<file path="src/rtl/mmio_timer_pkg.sv">
`default_nettype none
// +----------------------------------------------------------------------------+
// | Module      : mmio_timer_pkg                                               |
// | Description : Shared definitions for the memory-mapped timer: register     |
// |               word addresses, CTRL bit positions, bus FSM encoding and a   |
// |               byte-enable expansion helper.                                |
// | Ports       : none (package)                                               |
// | Revision    : 1.0 - initial release                                        |
// +----------------------------------------------------------------------------+
package mmio_timer_pkg;

  // Register word addresses inside the timer window
  localparam logic [7:0] TMR_CTRL     = 8'h00;
  localparam logic [7:0] TMR_LOAD     = 8'h01;
  localparam logic [7:0] TMR_COUNT    = 8'h02;
  localparam logic [7:0] TMR_STATUS   = 8'h03;
  localparam logic [7:0] TMR_PRESCALE = 8'h04;

  // CTRL bit indices
  localparam int CTRL_EN_BIT     = 0;
  localparam int CTRL_AR_BIT     = 1;
  localparam int CTRL_IRQ_EN_BIT = 2;
  localparam int CTRL_WIDTH      = 3;

  // Bus transaction FSM
  typedef enum logic [1:0] {
    ST_IDLE = 2'd0,
    ST_WAIT = 2'd1,
    ST_RESP = 2'd2
  } bus_state_t;

  // Expand 4 byte enables into a 32-bit bit mask
  function automatic logic [31:0] byte_mask(input logic [3:0] mask);
    logic [31:0] m;
    m = '0;
    for (int i = 0; i < 4; i++) begin
      m[8*i +: 8] = {8{mask[i]}};
    end
    return m;
  endfunction

endpackage
`default_nettype wire

</file>
<file path="src/rtl/mmio_timer_if.sv">
`default_nettype none
// +----------------------------------------------------------------------------+
// | Module      : mmio_timer_if                                                |
// | Description : Request/valid data-memory-port bundle shared by the core's   |
// |               load/store unit (master) and the timer responder (slave).    |
// | Signals     : request, we_re, masking[3:0], address[7:0], w_data[31:0]     |
// |               (master -> slave); valid, r_data[31:0] (slave -> master).    |
// | Revision    : 1.0 - initial release                                        |
// +----------------------------------------------------------------------------+
interface mmio_timer_if;
  logic        request;
  logic        we_re;
  logic [3:0]  masking;
  logic [7:0]  address;
  logic [31:0] w_data;
  logic        valid;
  logic [31:0] r_data;

  modport master (
    output request, we_re, masking, address, w_data,
    input  valid, r_data
  );

  modport slave (
    input  request, we_re, masking, address, w_data,
    output valid, r_data
  );
endinterface
`default_nettype wire

</file>
<file path="src/rtl/mmio_timer_core.sv">
`default_nettype none
// +----------------------------------------------------------------------------+
// | Module      : mmio_timer_core                                              |
// | Description : Prescaler, COUNT/LOAD datapath and sticky expired flag.      |
// |               Register writes arrive as one-cycle per-register strobes     |
// |               with already byte-masked data plus the bit mask.             |
// | Ports       : clk, rst (async, active-low)                                 |
// |               wr_*_i      per-register write strobes                       |
// |               wr_data_i   write data, disabled bytes forced to 0           |
// |               wr_bmask_i  bit mask of enabled bytes                        |
// |               ctrl_o, load_o, count_o, expired_o, prescale_o  reg values   |
// |               irq_o       registered expired & irq_en                      |
// | Revision    : 1.0 - initial release                                        |
// +----------------------------------------------------------------------------+
module mmio_timer_core
  import mmio_timer_pkg::*;
(
  input  logic                  clk,
  input  logic                  rst,
  input  logic                  wr_ctrl_i,
  input  logic                  wr_load_i,
  input  logic                  wr_count_i,
  input  logic                  wr_status_i,
  input  logic                  wr_prescale_i,
  input  logic [31:0]           wr_data_i,
  input  logic [31:0]           wr_bmask_i,
  output logic [CTRL_WIDTH-1:0] ctrl_o,
  output logic [31:0]           load_o,
  output logic [31:0]           count_o,
  output logic                  expired_o,
  output logic [15:0]           prescale_o,
  output logic                  irq_o
);

  logic [CTRL_WIDTH-1:0] ctrl_q, ctrl_d;
  logic [31:0]           load_q, load_d;
  logic [31:0]           count_q, count_d;
  logic [15:0]           pre_q, pre_d;
  logic [15:0]           pcnt_q, pcnt_d;
  logic                  expired_q, expired_d;
  logic                  irq_q, irq_d;
  logic                  tick;
  logic                  hw_expire;

  always_comb begin
    tick      = ctrl_q[CTRL_EN_BIT] && (pcnt_q == pre_q);
    hw_expire = tick && (count_q == '0);

    ctrl_d    = ctrl_q;
    load_d    = load_q;
    count_d   = count_q;
    pre_d     = pre_q;
    expired_d = expired_q;
    // pcnt only runs while enabled; a tick or a disabled timer parks it at 0
    pcnt_d    = (ctrl_q[CTRL_EN_BIT] && !tick) ? pcnt_q + 16'd1 : 16'd0;
    irq_d     = expired_q & ctrl_q[CTRL_IRQ_EN_BIT];

    if (tick) begin
      if (count_q != '0) begin
        count_d = count_q - 32'd1;
      end else if (ctrl_q[CTRL_AR_BIT]) begin
        count_d = load_q;
      end else begin
        ctrl_d[CTRL_EN_BIT] = 1'b0;
      end
    end

    // Hardware set of expired beats a same-cycle write-1-to-clear
    if (hw_expire) begin
      expired_d = 1'b1;
    end else if (wr_status_i && wr_data_i[0]) begin
      expired_d = 1'b0;
    end

    // Bus writes are applied last so they override any tick update above;
    // unwritten bytes keep their pre-tick value.
    if (wr_ctrl_i) begin
      ctrl_d = (ctrl_q & ~wr_bmask_i[CTRL_WIDTH-1:0]) | wr_data_i[CTRL_WIDTH-1:0];
      if (!ctrl_d[CTRL_EN_BIT]) begin
        pcnt_d = 16'd0;
      end
    end
    if (wr_load_i) begin
      load_d = (load_q & ~wr_bmask_i) | wr_data_i;
    end
    if (wr_count_i) begin
      count_d = (count_q & ~wr_bmask_i) | wr_data_i;
    end
    if (wr_prescale_i) begin
      pre_d = (pre_q & ~wr_bmask_i[15:0]) | wr_data_i[15:0];
    end
  end

  always_ff @(posedge clk or negedge rst) begin
    if (!rst) begin
      ctrl_q    <= '0;
      load_q    <= '0;
      count_q   <= '0;
      pre_q     <= '0;
      pcnt_q    <= '0;
      expired_q <= 1'b0;
      irq_q     <= 1'b0;
    end else begin
      ctrl_q    <= ctrl_d;
      load_q    <= load_d;
      count_q   <= count_d;
      pre_q     <= pre_d;
      pcnt_q    <= pcnt_d;
      expired_q <= expired_d;
      irq_q     <= irq_d;
    end
  end

  assign ctrl_o     = ctrl_q;
  assign load_o     = load_q;
  assign count_o    = count_q;
  assign expired_o  = expired_q;
  assign prescale_o = pre_q;
  assign irq_o      = irq_q;

endmodule
`default_nettype wire

</file>
<file path="src/rtl/mmio_timer.sv">
`default_nettype none
// +----------------------------------------------------------------------------+
// | Module      : mmio_timer                                                   |
// | Description : Memory-mapped down-counting timer responder. Runs the        |
// |               request/valid bus FSM with WAIT_STATES (0..7) extra cycles,  |
// |               the register read mux, and drives a level interrupt.         |
// | Ports       : clk   single clock                                           |
// |               rst   asynchronous, active-low reset                         |
// |               bus   mmio_timer_if slave (request/we_re/masking/address/    |
// |                     w_data in; valid/r_data out)                           |
// |               irq_o registered STATUS.expired & CTRL.irq_en                |
// | Revision    : 1.0 - initial release                                        |
// +----------------------------------------------------------------------------+
module mmio_timer
  import mmio_timer_pkg::*;
#(
  parameter int WAIT_STATES = 1
) (
  input  logic        clk,
  input  logic        rst,
  mmio_timer_if.slave bus,
  output logic        irq_o
);

  localparam logic [2:0] WAIT_LOAD = (WAIT_STATES > 0) ? 3'(WAIT_STATES - 1) : 3'd0;

  bus_state_t            state_q, state_d;
  logic [2:0]            wcnt_q, wcnt_d;
  logic                  we_q;
  logic [7:0]            addr_q;
  logic [3:0]            mask_q;
  logic [31:0]           wdata_q;
  logic [31:0]           rdata_q;
  logic [7:0]            rd_addr;
  logic [31:0]           rd_mux;
  logic                  commit;
  logic [31:0]           bmask;

  logic [CTRL_WIDTH-1:0] ctrl;
  logic [31:0]           load;
  logic [31:0]           count;
  logic                  expired;
  logic [15:0]           prescale;

  // Bus FSM next state
  always_comb begin
    state_d = state_q;
    wcnt_d  = wcnt_q;
    case (state_q)
      ST_IDLE: begin
        if (bus.request) begin
          wcnt_d  = WAIT_LOAD;
          state_d = (WAIT_STATES > 0) ? ST_WAIT : ST_RESP;
        end
      end
      ST_WAIT: begin
        if (wcnt_q == 3'd0) begin
          state_d = ST_RESP;
        end else begin
          wcnt_d = wcnt_q - 3'd1;
        end
      end
      ST_RESP: state_d = ST_IDLE;
      default: state_d = ST_IDLE;
    endcase
  end

  // With zero wait states RESP is entered on the same edge that accepts the
  // request, so the read mux must look at the live address in IDLE.
  assign rd_addr = (state_q == ST_IDLE) ? bus.address : addr_q;

  always_comb begin
    rd_mux = '0;
    case (rd_addr)
      TMR_CTRL:     rd_mux = {{(32-CTRL_WIDTH){1'b0}}, ctrl};
      TMR_LOAD:     rd_mux = load;
      TMR_COUNT:    rd_mux = count;
      TMR_STATUS:   rd_mux = {31'd0, expired};
      TMR_PRESCALE: rd_mux = {16'd0, prescale};
      default:      rd_mux = '0;
    endcase
  end

  always_ff @(posedge clk or negedge rst) begin
    if (!rst) begin
      state_q <= ST_IDLE;
      wcnt_q  <= '0;
      we_q    <= 1'b0;
      addr_q  <= '0;
      mask_q  <= '0;
      wdata_q <= '0;
      rdata_q <= '0;
    end else begin
      state_q <= state_d;
      wcnt_q  <= wcnt_d;
      if (state_q == ST_IDLE && bus.request) begin
        we_q    <= bus.we_re;
        addr_q  <= bus.address;
        mask_q  <= bus.masking;
        wdata_q <= bus.w_data;
      end
      // Read data is a snapshot of the registers at the edge entering RESP
      if (state_d == ST_RESP && state_q != ST_RESP) begin
        rdata_q <= rd_mux;
      end
    end
  end

  assign bus.valid  = (state_q == ST_RESP);
  assign bus.r_data = rdata_q;

  // Writes commit on the edge leaving RESP; an all-zero mask is a no-op
  assign commit = (state_q == ST_RESP) && we_q && (mask_q != 4'd0);
  assign bmask  = byte_mask(mask_q);

  mmio_timer_core u_core (
    .clk           (clk),
    .rst           (rst),
    .wr_ctrl_i     (commit && (addr_q == TMR_CTRL)),
    .wr_load_i     (commit && (addr_q == TMR_LOAD)),
    .wr_count_i    (commit && (addr_q == TMR_COUNT)),
    .wr_status_i   (commit && (addr_q == TMR_STATUS)),
    .wr_prescale_i (commit && (addr_q == TMR_PRESCALE)),
    .wr_data_i     (wdata_q & bmask),
    .wr_bmask_i    (bmask),
    .ctrl_o        (ctrl),
    .load_o        (load),
    .count_o       (count),
    .expired_o     (expired),
    .prescale_o    (prescale),
    .irq_o         (irq_o)
  );

endmodule
`default_nettype wire

</file>
<file path="src/flat_wrapper.sv">
// flat-port wrapper written by rule: the top's interface ports become plain ports
module mmio_timer_flat import mmio_timer_pkg::*;
#(
  parameter int WAIT_STATES = 1
)
  (clk, rst, irq_o, bus_request, bus_we_re, bus_masking, bus_address, bus_w_data, bus_valid, bus_r_data);
  mmio_timer_if bus_i ();
  input  logic clk;
  input  logic rst;
  output logic irq_o;
  input wire logic [$bits(bus_i.request)-1:0] bus_request;
  input wire logic [$bits(bus_i.we_re)-1:0] bus_we_re;
  input wire logic [$bits(bus_i.masking)-1:0] bus_masking;
  input wire logic [$bits(bus_i.address)-1:0] bus_address;
  input wire logic [$bits(bus_i.w_data)-1:0] bus_w_data;
  output wire logic [$bits(bus_i.valid)-1:0] bus_valid;
  output wire logic [$bits(bus_i.r_data)-1:0] bus_r_data;
  assign bus_i.request = bus_request;
  assign bus_i.we_re = bus_we_re;
  assign bus_i.masking = bus_masking;
  assign bus_i.address = bus_address;
  assign bus_i.w_data = bus_w_data;
  assign bus_valid = bus_i.valid;
  assign bus_r_data = bus_i.r_data;
  mmio_timer #(.WAIT_STATES(WAIT_STATES)) u_core (.clk(clk), .rst(rst), .bus(bus_i), .irq_o(irq_o));
endmodule
</file>
<file path="config.mk">
export PLATFORM = ihp-sg13g2
export DESIGN_NAME = mmio_timer_flat
export DESIGN_NICKNAME = d
export VERILOG_FILES = /design/src/rtl/mmio_timer_pkg.sv /design/src/rtl/mmio_timer_if.sv /design/src/rtl/mmio_timer_core.sv /design/src/rtl/mmio_timer.sv /design/src/flat_wrapper.sv
export SDC_FILE = /design/constraint.sdc
export NUM_CORES = 1
export LEC_CHECK = 0
export ABC_CLOCK_PERIOD_IN_PS = 2500
export BUFFER_PORTS_ARGS = -buffer_cell sg13g2_buf_4
export CAP_MARGIN = 20
export CORE_MARGIN = 20
export CORE_UTILIZATION = 40
export CTS_CLUSTER_DIAMETER = 30
export DETAILED_ROUTE_END_ITERATION = 7
export GPL_TIMING_DRIVEN = 0
export HOLD_SLACK_MARGIN = 0.08
export SYNTH_ARGS = -nofsm -noshare
export SYNTH_HDL_FRONTEND = slang
export SYNTH_SLANG_ARGS = --single-unit
</file>
<file path="constraint.sdc">
create_clock -name clk -period 2.5 [get_ports clk]
set_input_delay 0.625 -clock clk [delete_from_list [all_inputs] [get_ports clk]]
set_output_delay 0.625 -clock clk [all_outputs]
set_load 0.1 [all_outputs]
</file>
==> results by group, run 1 <==
Worst setup path
  • WP data arrival: between 2000 and 3000 ps
  • Critical path startpoint category: flip-flop
  • Most frequent CP cell: buf_1
  • CP Capture Type: flip-flop
  • Crit Path Class: flip-flop to flip-flop
  • WP depth: 12
  • Worst-path cell with the longest stage delay: buf_1
  • Reg2Reg Depth: 12
  • CP Max Fanout: 8
  • Top delay family on crit path: buffers and inverters
  • Critical-path cell list: nor4_2, nand4_1, buf_2, buf_1, nor3_1, buf_2, buf_1, buf_4, buf_1, a21oi_1, a22oi_1, o21ai_1
  • CP bufs+invs: 6
  • Worst path max stage delay: between 200 and 300 ps
  • Data required, critical path: 2740 ps

STA
  • Endpoints failing hold: 0
  • Setup TNS Final: 0 ps
  • F_max: approximately 440 MHz
  • Setup violators final: 0
  • Setup ws final: approximately 220 ps
  • Post-route clock period utilization: ~91%
  • Max-slew violations: 0
  • Minimum clock period: approximately 2300 ps
  • Worst slew pin tran: 469.7 ps
  • Max-fanout violation count: 1
  • Worst rel slew slack: 81.27%
  • RSZ-0062 raised after global routing: false
  • Setup Skew: about 6.1 ps

Pwr
  • Psw: ~3.6 mW
  • Switching share of power: between 20% and 30%
  • Logic pwr share: 30.1%
  • Internal power: just over 8 mW
  • Worst VDD drop: ~0.0086 V
  • Clock Power Share: about a quarter
  • Sequential power share: between 40% and 50%
  • PwrDens: 594.4 mW/mm^2
  • Leakage: around 1400 nW

Yosys
  • Yosys reg bits: 183
  • Count of cell types in the netlist: 32
  • Main synth FF type: dfrbpq_1
  • Ys Warns: 1
  • Cell Area, Synth: between 0.015 and 0.02 mm^2
  • Register area share after synthesis: around 54%
  • Syn_nets: roughly 940
  • Post-Syn Instances: 890
  • Mean Syn Cell Area: ~19 um^2

Floorplanning
  • Initial Util: around 41%
  • Die X: around 240 um
  • I/O pin count: 82
  • Die H: 244.5 um
  • Core Rows: between 50 and 60
  • Die ar.: ~0.060 mm^2
  • Tapcell Cnt: 0
  • Core Region: approximately 0.041 mm^2

Detailed routing
  • Max Used Layer: Metal5
  • Avg Vias per Cell: 6.723
  • DRT iter0 DRCs: between 300 and 400
  • Vias: around 7400
  • DR WL Metal4: 1174 um
  • Metal2 WL: around 18000 um
  • Metal3 WL: about 18000 um
  • ANT nets after route: 0
  • DRC errors left: 0
  • WL per Instance: 34.12 um
  • Total wire length: 37430 um
  • First-pass DRT Iterations: 5

Flow run
  • Max-Cap Viols: 0

Place
  • RePlAce Congestion: ~0.5
  • Hpwl dp: 28510 um
  • Setup WS pre-CTS: 213.3 ps
  • I/O Buffers: 81

Global route
  • GRT overflow: 0
  • Initial antenna violation count: 0
  • First-pass GRT wire length: 56420 um
  • Vias in the first global route: roughly 7700
  • Total GRT Usage: roughly 8.5%
  • Largest net degree at the start of global routing: 17

CTS
  • Longest Clk Path Bufs: 3
  • Worst-path clk slew: around 30 ps
  • Resize count post-CTS: 0
  • Skew-Pair Late Insertion Delay: approximately 370 ps
  • Number of H-tree levels: 5
  • Clock sink total: 183
  • CTS Buf Count: a little under 50
  • CTS tree: built
  • Root Buffer: buf_8
  • Setup Buffers After CTS: 0
  • Hold buffers post-CTS: 0

Layout
  • # nets final: roughly 1100
  • Share of layout cells above drive strength 1: between 15 and 20%
  • Ant. Diodes: 0
  • Area Overhead vs Synth: 19.26%

Worst hold path
  • Hold WC Path Type: flip-flop to flip-flop
  • Min-Delay Path Depth: 2

Outcome
  • Failing checks: fanout limit
  • Status: finished, violations left
==> path summary, 6_finish.rpt <==
| kind | slack (ps) | endpoint | start |
|---|---|---|---|
| setup / recovery | 220 | u_core.u_core.count_o[12]$_DFFE_PN0P_ | u_core.u_core.count_o[11]$_DFFE_PN0P_ |
| hold reg to reg | 280 | u_core.bus.r_data[19]$_DFFE_PN0P_ | u_core.bus.r_data[19]$_DFFE_PN0P_ |
| setup reg to reg | 220 | u_core.u_core.count_o[12]$_DFFE_PN0P_ | u_core.u_core.count_o[11]$_DFFE_PN0P_ |
| max in group asynchronous | 1000 | u_core.bus.r_data[6]$_DFFE_PN0P_ | rst |
| hold / removal | 280 | u_core.bus.r_data[19]$_DFFE_PN0P_ | u_core.bus.r_data[19]$_DFFE_PN0P_ |
| min in group asynchronous | 790 | u_core.wdata_q[9]$_DFFE_PN0P_ | rst |
==> power groups by stage <==
stage	logic [mW]	registers [mW]	clock network (mW)
2_1_floorplan	2.02	5.84	0
3_3_place_gp	3.32	5.47	0
3_5_place_dp	3.51	5.47	0
4_1_cts	3.54	5.44	2.88
5_1_grt	3.85	5.50	3.01
6_report	3.57	5.43	2.86
==> area by class of cell <==
type                    instances  area (um^2)
fillers                      2311        20910
flip-flops and latches        183         8965
clock buffers                  49         1504
plain buffers                  76        834.6
repair buffers                149         1669
multi-input cells             579         6650
inverters                      52        283.0
clock inverters                 9        48.99
==> synth_stat cells (6+ instances only) <==
master	instances	share of area (%)
xor2_1	26	2.3
mux2_1	97	11
and2_1	19	1.0
buf_8	10	1.4
nand2b_1	11	0.60
buf_1	30	1.3
a21oi_1	37	2.0
nand3_1	45	2.4
nand2_1	58	2.5
a21o_1	7	0.53
nor3_1	24	1.3
nor2_1	47	2.0
a221oi_1	10	0.87
nand4_1	14	0.91
xnor2_1	14	1.2
nor4_1	14	0.91
nand3b_1	6	0.46
buf_4	10	0.87
inv_1	52	1.7
a22oi_1	64	4.2
o21ai_1	47	2.5
nor4_2	7	0.91
buf_2	26	1.4
dfrbpq_1	183	54
==> sequential cells by signal (all words and copies together), names as in the netlist <==
name                      count
u_core.u_core.prescale_o     16
u_core.u_core.count_o        32
u_core.state_q                2
u_core.addr_q                 8
u_core.u_core.irq_o           1
u_core.u_core.pcnt_q         16
u_core.u_core.expired_o       1
u_core.mask_q                 4
u_core.wdata_q               32
u_core.we_q                   1
u_core.u_core.load_o         32
u_core.wcnt_q                 3
u_core.bus.r_data            32
u_core.u_core.ctrl_o          3
==> per-layer routing <==
metal / GRT usage (%) / vias to the layer above
Metal1: - / 3707
Metal2: 19.80 / 3439
Metal3: 14.43 / 217
Metal4: 0.08837 / 12
Metal5: 0.01764 / -
==> cell usage in the layout, fill, tap and decap left out, drive strengths merged <==
cell type / Yosys / final
buf: 76 / 274
dfrbpq: 183 / 183
mux2: 97 / 97
a22oi: 64 / 64
inv: 52 / 61
nand2: 58 / 58
nor2: 47 / 47
o21ai: 47 / 47
nand3: 45 / 45
a21oi: 37 / 37
nor3: 28 / 28
xor2: 26 / 26
nor4: 21 / 21
and2: 19 / 19
xnor2: 14 / 14
nand4: 14 / 14
nand2b: 11 / 11
a221oi: 10 / 10
a21o: 7 / 7
nand3b: 6 / 6
and3: 5 / 5
nor2b: 5 / 5
or3: 5 / 5
or2: 5 / 5
or4: 4 / 4
and4: 3 / 3
mux4: 1 / 1
==> tightest hold or removal path: stages, from the launching register on <==
cell and delay (ps):
dfrbpq_1 180, nand2_1 40, o21ai_1 40
==> per-stage QoR <==
| stage | utilization [%] | cells | power [mW] | area, um^2 | hold slack [ps] |
|---|---|---|---|---|---|
| after floorplan | - | 890 | 7.866 | 16730 | 265.1 |
| after global placement | 43.82 | 971 | 8.793 | 17910 | 277.6 |
| after detailed placement | 45.03 | 1039 | 8.980 | 18400 | 279.8 |
| after CTS | 48.83 | 1097 | 11.86 | 19950 | 286.9 |
| after global routing | 48.83 | 1097 | 12.36 | 19950 | 301.9 |
| final | 48.83 | 1097 | 11.86 | 19950 | 284.8 |
==> cell families (layout without fill, tap and decap cells) <==
kind of cell / after synthesis / after routing / synth area share, %
xor gates and xnor gates: 40 / 40 / 3.470
buffers and inverters: 128 / 335 / 6.681
AOI/OAI and AO/OA: 165 / 165 / 10.10
and+or+nand+nor: 276 / 276 / 15.41
DFF: 183 / 183 / 53.59
muxes: 98 / 98 / 10.75
Power figures use the tool's default switching activity.
==> run 2, diff against run 1 <==
--- a/config.mk
+++ b/config.mk
@@ -5,7 +5,7 @@
 export SDC_FILE = /design/constraint.sdc
 export NUM_CORES = 1
 export LEC_CHECK = 0
-export ABC_CLOCK_PERIOD_IN_PS = 2500
+export ABC_CLOCK_PERIOD_IN_PS = 2200
 export BUFFER_PORTS_ARGS = -buffer_cell sg13g2_buf_4
 export CAP_MARGIN = 20
 export CORE_MARGIN = 20
==> constraint.sdc (replaced) <==
create_clock -name clk -period 2.2 [get_ports clk]
set_input_delay 0.55 -clock clk [delete_from_list [all_inputs] [get_ports clk]]
set_output_delay 0.55 -clock clk [all_outputs]
set_load 0.1 [all_outputs]
==> run 2 against run 1 <==
Largest power group unchanged. Critical endpoint is now u_core.bus.r_data[6]$_DFFE_PN0P_. Sequential share of layout area fell by 0.14 points. First-iteration DRC count decreased by 0.26%. The flow still finishes with violations (fanout limit). Register-to-register slack worse by 90 ps.
==> results by group, run 2 (same netlist as run 1, synthesis figures left out) <==
Worst setup path
  • WP data arrival: 2310 ps (-210 ps)
  • Critical-path cell list: buf_8, buf_1, nor2_2, buf_8, buf_1, nand3_1, a221oi_1, and3_1, buf_1, buf_2, buf_2, a22oi_1, a22oi_1
  • Worst-path cell with the longest stage delay: a221oi_1
  • Worst path max stage delay: 240 ps (-20 ps)
  • CP Capture Type: flip-flop
  • Origin of the critical flop-to-flop path: u_core.state_q[0]$_DFF_PN0_
  • CP Max Fanout: 8 (unchanged)
  • Crit Path Class: flip-flop to flip-flop
  • Most frequent CP cell: buf_1
  • CP startpoint: u_core.state_q[0]$_DFF_PN0_
  • Critical path startpoint category: flip-flop
  • Data required, critical path: 2440 ps (-300 ps)

Global route
  • Initial antenna violation count: 0 (unchanged)
  • Largest net degree at the start of global routing: 17 (unchanged)
  • Vias in the first global route: 7663 (unchanged)
  • First-pass GRT wire length: 56420 um (unchanged)
  • Total GRT Usage: 8.454% (unchanged)
  • GRT overflow: 0 (unchanged)

Layout
  • Area of the multi-input gates: 0.006657 mm^2 (+0.11%)
  • Area Overhead vs Synth: 19.63%
  • Commonest non-fill, non-tap cell in the layout: dfrbpq_1
  • # nets final: 1141 (+0.26%)
  • Share of layout cells above drive strength 1: 18.09% (+1.0 points)
  • Fillers: 2302 (-0.39%)
  • Final Util: 48.98% (+0.15 points)
  • Ant. Diodes: 0 (unchanged)
  • Most frequent cells in the layout: 183 x dfrbpq_1, 97 x mux2_1, 91 x buf_4, 91 x buf_1, 64 x a22oi_1
  • Register Area: 0.008965 mm^2 (unchanged)

Place
  • Setup WS pre-CTS: -11.68 ps (-225.0 ps)
  • RePlAce Congestion: 0.4922 (unchanged)
  • Hpwl dp: 28510 um (unchanged)
  • I/O Buffers: 81 (unchanged)

CTS
  • Clock sink total: 183 (unchanged)
  • Root Buffer: buf_8
  • Longest Clk Path Bufs: 3 (unchanged)
  • Skew-Pair Late Insertion Delay: 380 ps (about the same)
  • Worst-path clk slew: 30 ps (about the same)
  • Number of H-tree levels: 5 (unchanged)
  • CTS Buf Count: 49 (unchanged)
  • CTS tree: built

STA
  • Setup Skew: 9.803 ps (+3.658 ps)
  • F_max: 482.7 MHz (+9.9%)
  • Endpoints failing hold: 0 (unchanged)
  • Minimum clock period: 2072 ps (-205.5 ps)
  • Worst slew pin tran: 363.6 ps (-106.1 ps)
  • Post-route clock period utilization: 94.17% (+3.1 points)
  • Max-fanout violation count: 1 (unchanged)
  • Max-slew violations: 0 (unchanged)
  • Setup violators final: 0 (unchanged)
  • Worst rel slew slack: 85.50% (+4.2 points)
  • Setup ws final: 128.2 ps (-94.49 ps)
  • RSZ-0062 raised after global routing: false
  • Worst Hold Margin: 284.8 ps (+0.001000 ps)

Floorplanning
  • Die H: 244.5 um (unchanged)
  • Core Rows: 53 (unchanged)
  • Tapcell Cnt: 0 (unchanged)
  • Die X: 244.5 um (unchanged)
  • Initial Util: 40.94% (unchanged)
  • I/O pin count: 82 (unchanged)
  • Core Region: 0.04087 mm^2 (unchanged)
  • Die ar.: 0.05979 mm^2 (unchanged)

Outcome
  • Status: finished, violations left
  • Failing checks: fanout limit

Pwr
  • Logic pwr share: 30.1% (about the same)
  • Internal power: 9.443 mW (+14%)
  • Clock Power Share: 24.1% (about the same)
  • PwrDens: 673.6 mW/mm^2 (+13%)
  • Leakage: 1445 nW (about the same)
  • Worst VDD drop: 0.009726 V (+14%)
  • Psw: 4.038 mW (+14%)
  • Switching share of power: 29.95% (about the same)
  • Sequential power share: 45.8% (about the same)

Worst hold path
  • Hold WC Path Type: flip-flop to flip-flop
  • Hold_sp: u_core.bus.r_data[19]$_DFFE_PN0P_

Detailed routing
  • DRC errors left: 0 (unchanged)
  • Total wire length: 37510 um (+0.20%)
  • ANT nets after route: 0 (unchanged)
  • WL per Instance: 34.10 um (about the same)
  • Avg Vias per Cell: 6.728 (about the same)
  • Vias: 7401 (+0.35%)
  • First-pass DRT Iterations: 5 (unchanged)
  • DRT iter0 DRCs: 386 (-0.26%)

Flow run
  • Max-Cap Viols: 0 (unchanged)
## run 2: changes by cell type in the layout (fill, tap and decap cells not counted), sizes merged
cell,delta
buf,+3
## run 2: worst max-delay path: cells and delay by family, from the launching register on
family | cells | cell delay, ps
and+or+nand+nor | 3 | 430
buffers and inverters | 7 | 850
DFF | 1 | 180
AOI/OAI and AO/OA | 3 | 470
## run 2: worst paths after layout
kind,end,slack [ps],cells past startpoint
min,u_core.bus.r_data[19]$_DFFE_PN0P_,280,2
max,u_core.bus.r_data[6]$_DFFE_PN0P_,130,13
max reg2reg,u_core.bus.r_data[6]$_DFFE_PN0P_,130,13
max in group asynchronous,u_core.bus.r_data[6]$_DFFE_PN0P_,800,6
min in group asynchronous,u_core.wdata_q[9]$_DFFE_PN0P_,700,3
min reg2reg,u_core.bus.r_data[19]$_DFFE_PN0P_,280,2
## run 2: stage by stage
step	setup TNS, ps	instance area, um^2	total power, mW	instances
CTS	0	19960	13.48	1097
detailed placement	-12.74	18400	10.19	1039
global route	0	20020	14.05	1100
global placement	0	17910	9.992	971
finish	0	20020	13.48	1100
floorplan	0	16730	8.938	890
## run 2: per-layer routing
metal   track usage (%)  routed length (um)
Metal5          0.01764                  21
Metal3            14.43               17850
Metal2            19.80               18130
Metal4          0.08837                1497
## run 2: power by group through the flow
stage               combinational [mW]  clock (mW)  sequential (mW)
floorplan                         2.30           0             6.64
global placement                  3.78           0             6.21
detailed placement                3.98           0             6.22
CTS                               4.03        3.27             6.18
global route                      4.38        3.42             6.25
finish                            4.05        3.25             6.17
## run 2: final cells by class
| cell class | count | share of cell area [%] |
|---|---|---|
| plain buffers | 76 | 4.170 |
| clock buffers | 49 | 7.515 |
| clock inverters | 9 | 0.2447 |
| inverters | 52 | 1.414 |
| multi-input cells | 579 | 33.26 |
| flip-flops and latches | 183 | 44.79 |
| repair buffers | 152 | 8.611 |
## run 2: timing repair
action	4_1_cts	5_1_grt
endpoints found under the setup margin	8	57
pin swaps	1	1
hold buffers	0	0
setup buffers	0	3
gates resized for setup	2	9
==> run 3, diff against run 2 <==
--- a/config.mk
+++ b/config.mk
@@ -8,6 +8,7 @@
 export ABC_CLOCK_PERIOD_IN_PS = 2200
 export BUFFER_PORTS_ARGS = -buffer_cell sg13g2_buf_4
 export CAP_MARGIN = 20
+export CORE_ASPECT_RATIO = 1.75
 export CORE_MARGIN = 20
 export CORE_UTILIZATION = 40
 export CTS_CLUSTER_DIAMETER = 30
==> run 3 against run 2 <==
Total power barely moved. Critical path depth is 1 lower. Critical endpoint is now u_core.u_core.count_o[18]$_DFFE_PN0P_. Via count rose by 3.0%. First-iteration DRC count is 23% higher. Critical path type unchanged. The flow still finishes with violations (fanout limit). Global-route usage grew 0.12 points.
==> results by group, run 3 (same netlist as run 1, synthesis figures left out) <==
Outcome
  • Status: finished, violations left
  • Failing checks: fanout limit

CTS
  • Longest Clk Path Bufs: 3 (unchanged)
  • Number of H-tree levels: 5 (unchanged)
  • Hold buffers post-CTS: 0 (unchanged)
  • CTS tree: built
  • CTS Buf Count: 49 (unchanged)
  • Worst-path clk slew: 30 ps (about the same)
  • Skew-Pair Late Insertion Delay: 380 ps (about the same)
  • Clock sink total: 183 (unchanged)
  • Root Buffer: buf_8

Worst setup path
  • CP Max Fanout: 8 (unchanged)
  • WP data arrival: 2260 ps (-50 ps)
  • Critical path startpoint category: flip-flop
  • R2r setup slk: 170 ps (+40 ps)
  • Crit Path Class: flip-flop to flip-flop
  • CP Capture Type: flip-flop
  • Data required, critical path: 2430 ps (about the same)

Global route
  • GRT overflow: 0 (unchanged)
  • Largest net degree at the start of global routing: 17 (unchanged)
  • GR peak layer: Metal2
  • Initial antenna violation count: 0 (unchanged)
  • First-pass GRT wire length: 57490 um (+1.9%)
  • GR Metal2 Demand/Resource: 24.41% (+4.6 points)
  • Grt Metal3 use: 10.89% (-3.5 points)
  • Vias in the first global route: 7499 (-2.1%)
  • Total GRT Usage: 8.572% (+0.12 points)
  • Metal4 usage: 0.6547% (+0.57 points)

Layout
  • Commonest non-fill, non-tap cell in the layout: dfrbpq_1
  • Most frequent cells in the layout: 183 x dfrbpq_1, 97 x mux2_1, 93 x buf_1, 91 x buf_4, 64 x a22oi_1
  • Share of layout cells above drive strength 1: 17.98% (-0.11 points)
  • # nets final: 1142 (+0.088%)
  • Ant. Diodes: 0 (unchanged)
  • Final instance area: 0.02001 mm^2 (about the same)
  • Area Overhead vs Synth: 19.57% (about the same)
  • Fillers: 2280 (-0.96%)
  • Finished Layout Cells: 1101 (+0.091%)

STA
  • Endpoints failing hold: 0 (unchanged)
  • RSZ-0062 raised after global routing: false
  • Worst rel slew slack: 84.01% (-1.5 points)
  • F_max: 491.5 MHz (+1.8%)
  • Max-fanout violation count: 1 (unchanged)
  • Setup violators final: 0 (unchanged)
  • Max-slew violations: 0 (unchanged)
  • Post-route clock period utilization: 92.47% (-1.7 points)
  • Setup ws final: 165.6 ps (+37.43 ps)
  • Setup Skew: 6.259 ps (-3.544 ps)
  • Minimum clock period: 2034 ps (-37.43 ps)
  • Worst slew pin tran: 401.0 ps (+37.35 ps)
  • Setup TNS Final: 0 ps (unchanged)

Pwr
  • PwrDens: 673.4 mW/mm^2 (about the same)
  • Worst VDD drop: 0.007513 V (-23%)
  • Leakage: 1443 nW (-0.17%)

Floorplanning
  • Die H: 310.6 um (+27%)
  • I/O pin count: 82 (unchanged)
  • Die ar.: 0.06044 mm^2 (+1.1%)
  • Core Rows: 70 (+32%)
  • Die X: 194.6 um (-20%)
  • Initial Util: 41.04% (+0.10 points)
  • Core Region: 0.04077 mm^2 (-0.24%)
  • Tapcell Cnt: 0 (unchanged)

Place
  • Setup WS pre-CTS: -83.25 ps (-71.57 ps)
  • Placed Instances: 1040 (+0.096%)
  • Dpl cell area: 0.01841 mm^2 (about the same)
  • RePlAce Congestion: 0.5013 (+1.8%)
  • I/O Buffers: 81 (unchanged)
  • Hpwl dp: 30630 um (+7.4%)

Detailed routing
  • WL per Instance: 35.55 um (+4.3%)
  • Avg Vias per Cell: 6.924 (+2.9%)
  • First-pass DRT Iterations: 4 (-1)
  • DRC errors left: 0 (unchanged)
  • ANT nets after route: 0 (unchanged)
  • Vias: 7623 (+3.0%)
  • Total wire length: 39140 um (+4.4%)
  • DRT iter0 DRCs: 475 (+23%)

Worst hold path
  • Hold WC Path Type: flip-flop to flip-flop

Flow run
  • Max-Cap Viols: 0 (unchanged)
==> run 3: layout make-up <==
class	instances	area (um^2)	share of cell area [%]
inverters	52	283.0	1.415
multi-input cells	579	6657	33.27
clock buffers	49	1504	7.518
clock inverters	9	48.99	0.2449
repair buffers	153	1715	8.570
plain buffers	76	834.6	4.172
flip-flops and latches	183	8965	44.81
==> run 3: final timing paths <==
kind,endpoint,startpoint,depth (start not counted)
worst max-delay path,u_core.u_core.count_o[18]$_DFFE_PN0P_,u_core.state_q[0]$_DFF_PN0_,12
worst min-delay path,u_core.bus.r_data[16]$_DFFE_PN0P_,u_core.bus.r_data[16]$_DFFE_PN0P_,2
worst max register to register,u_core.u_core.count_o[18]$_DFFE_PN0P_,u_core.state_q[0]$_DFF_PN0_,12
worst min register to register,u_core.bus.r_data[16]$_DFFE_PN0P_,u_core.bus.r_data[16]$_DFFE_PN0P_,2
max in group asynchronous,u_core.bus.r_data[19]$_DFFE_PN0P_,rst,6
min in group asynchronous,u_core.u_core.pcnt_q[3]$_DFF_PN0_,rst,3
==> run 3: power breakdown <==
| part | switching (mW) | internal [mW] |
|---|---|---|
| Combinational | 2.46 | 1.60 |
| Clock | 1.09 | 2.17 |
| Sequential | 0.471 | 5.67 |
| Total | 4.03 | 9.44 |
==> run 3: metal layers <==
metal | wire length (um) | vias to the layer above
Metal1 | - | 3704
Metal2 | 21770 | 3596
Metal3 | 14530 | 323
Metal4 | 2841 | 0
Metal5 | 0 | -
==> run 3: repair_timing <==
| action | in CTS | in global routing |
|---|---|---|
| setup buffers | 2 | 1 |
| setup endpoints to repair | 18 | 38 |
| pin swaps | 1 | 1 |
| gates resized for setup | 4 | 5 |
==> run 3: per-stage QoR <==
stage | total power [mW] | utilization, % | hold slack (ps)
4_1_cts | 13.47 | 49.03 | 289.7
3_3_place_gp | 9.986 | 43.93 | 275.7
6_report | 13.47 | 49.07 | 284.2
2_1_floorplan | 8.938 | - | 265.1
3_5_place_dp | 10.20 | 45.15 | 281.5
5_1_grt | 14.01 | 49.07 | 308.9
==> run 3: critical path: stages (launching register included) <==
cell and delay, ps:
dfrbpq_1 180, buf_8 70, buf_1 140, nand3b_1 220
nor2_2 210, and2_1 150, buf_4 110, buf_1 190
and2_1 160, buf_2 100, buf_1 170, nor3_1 80
a221oi_1 100
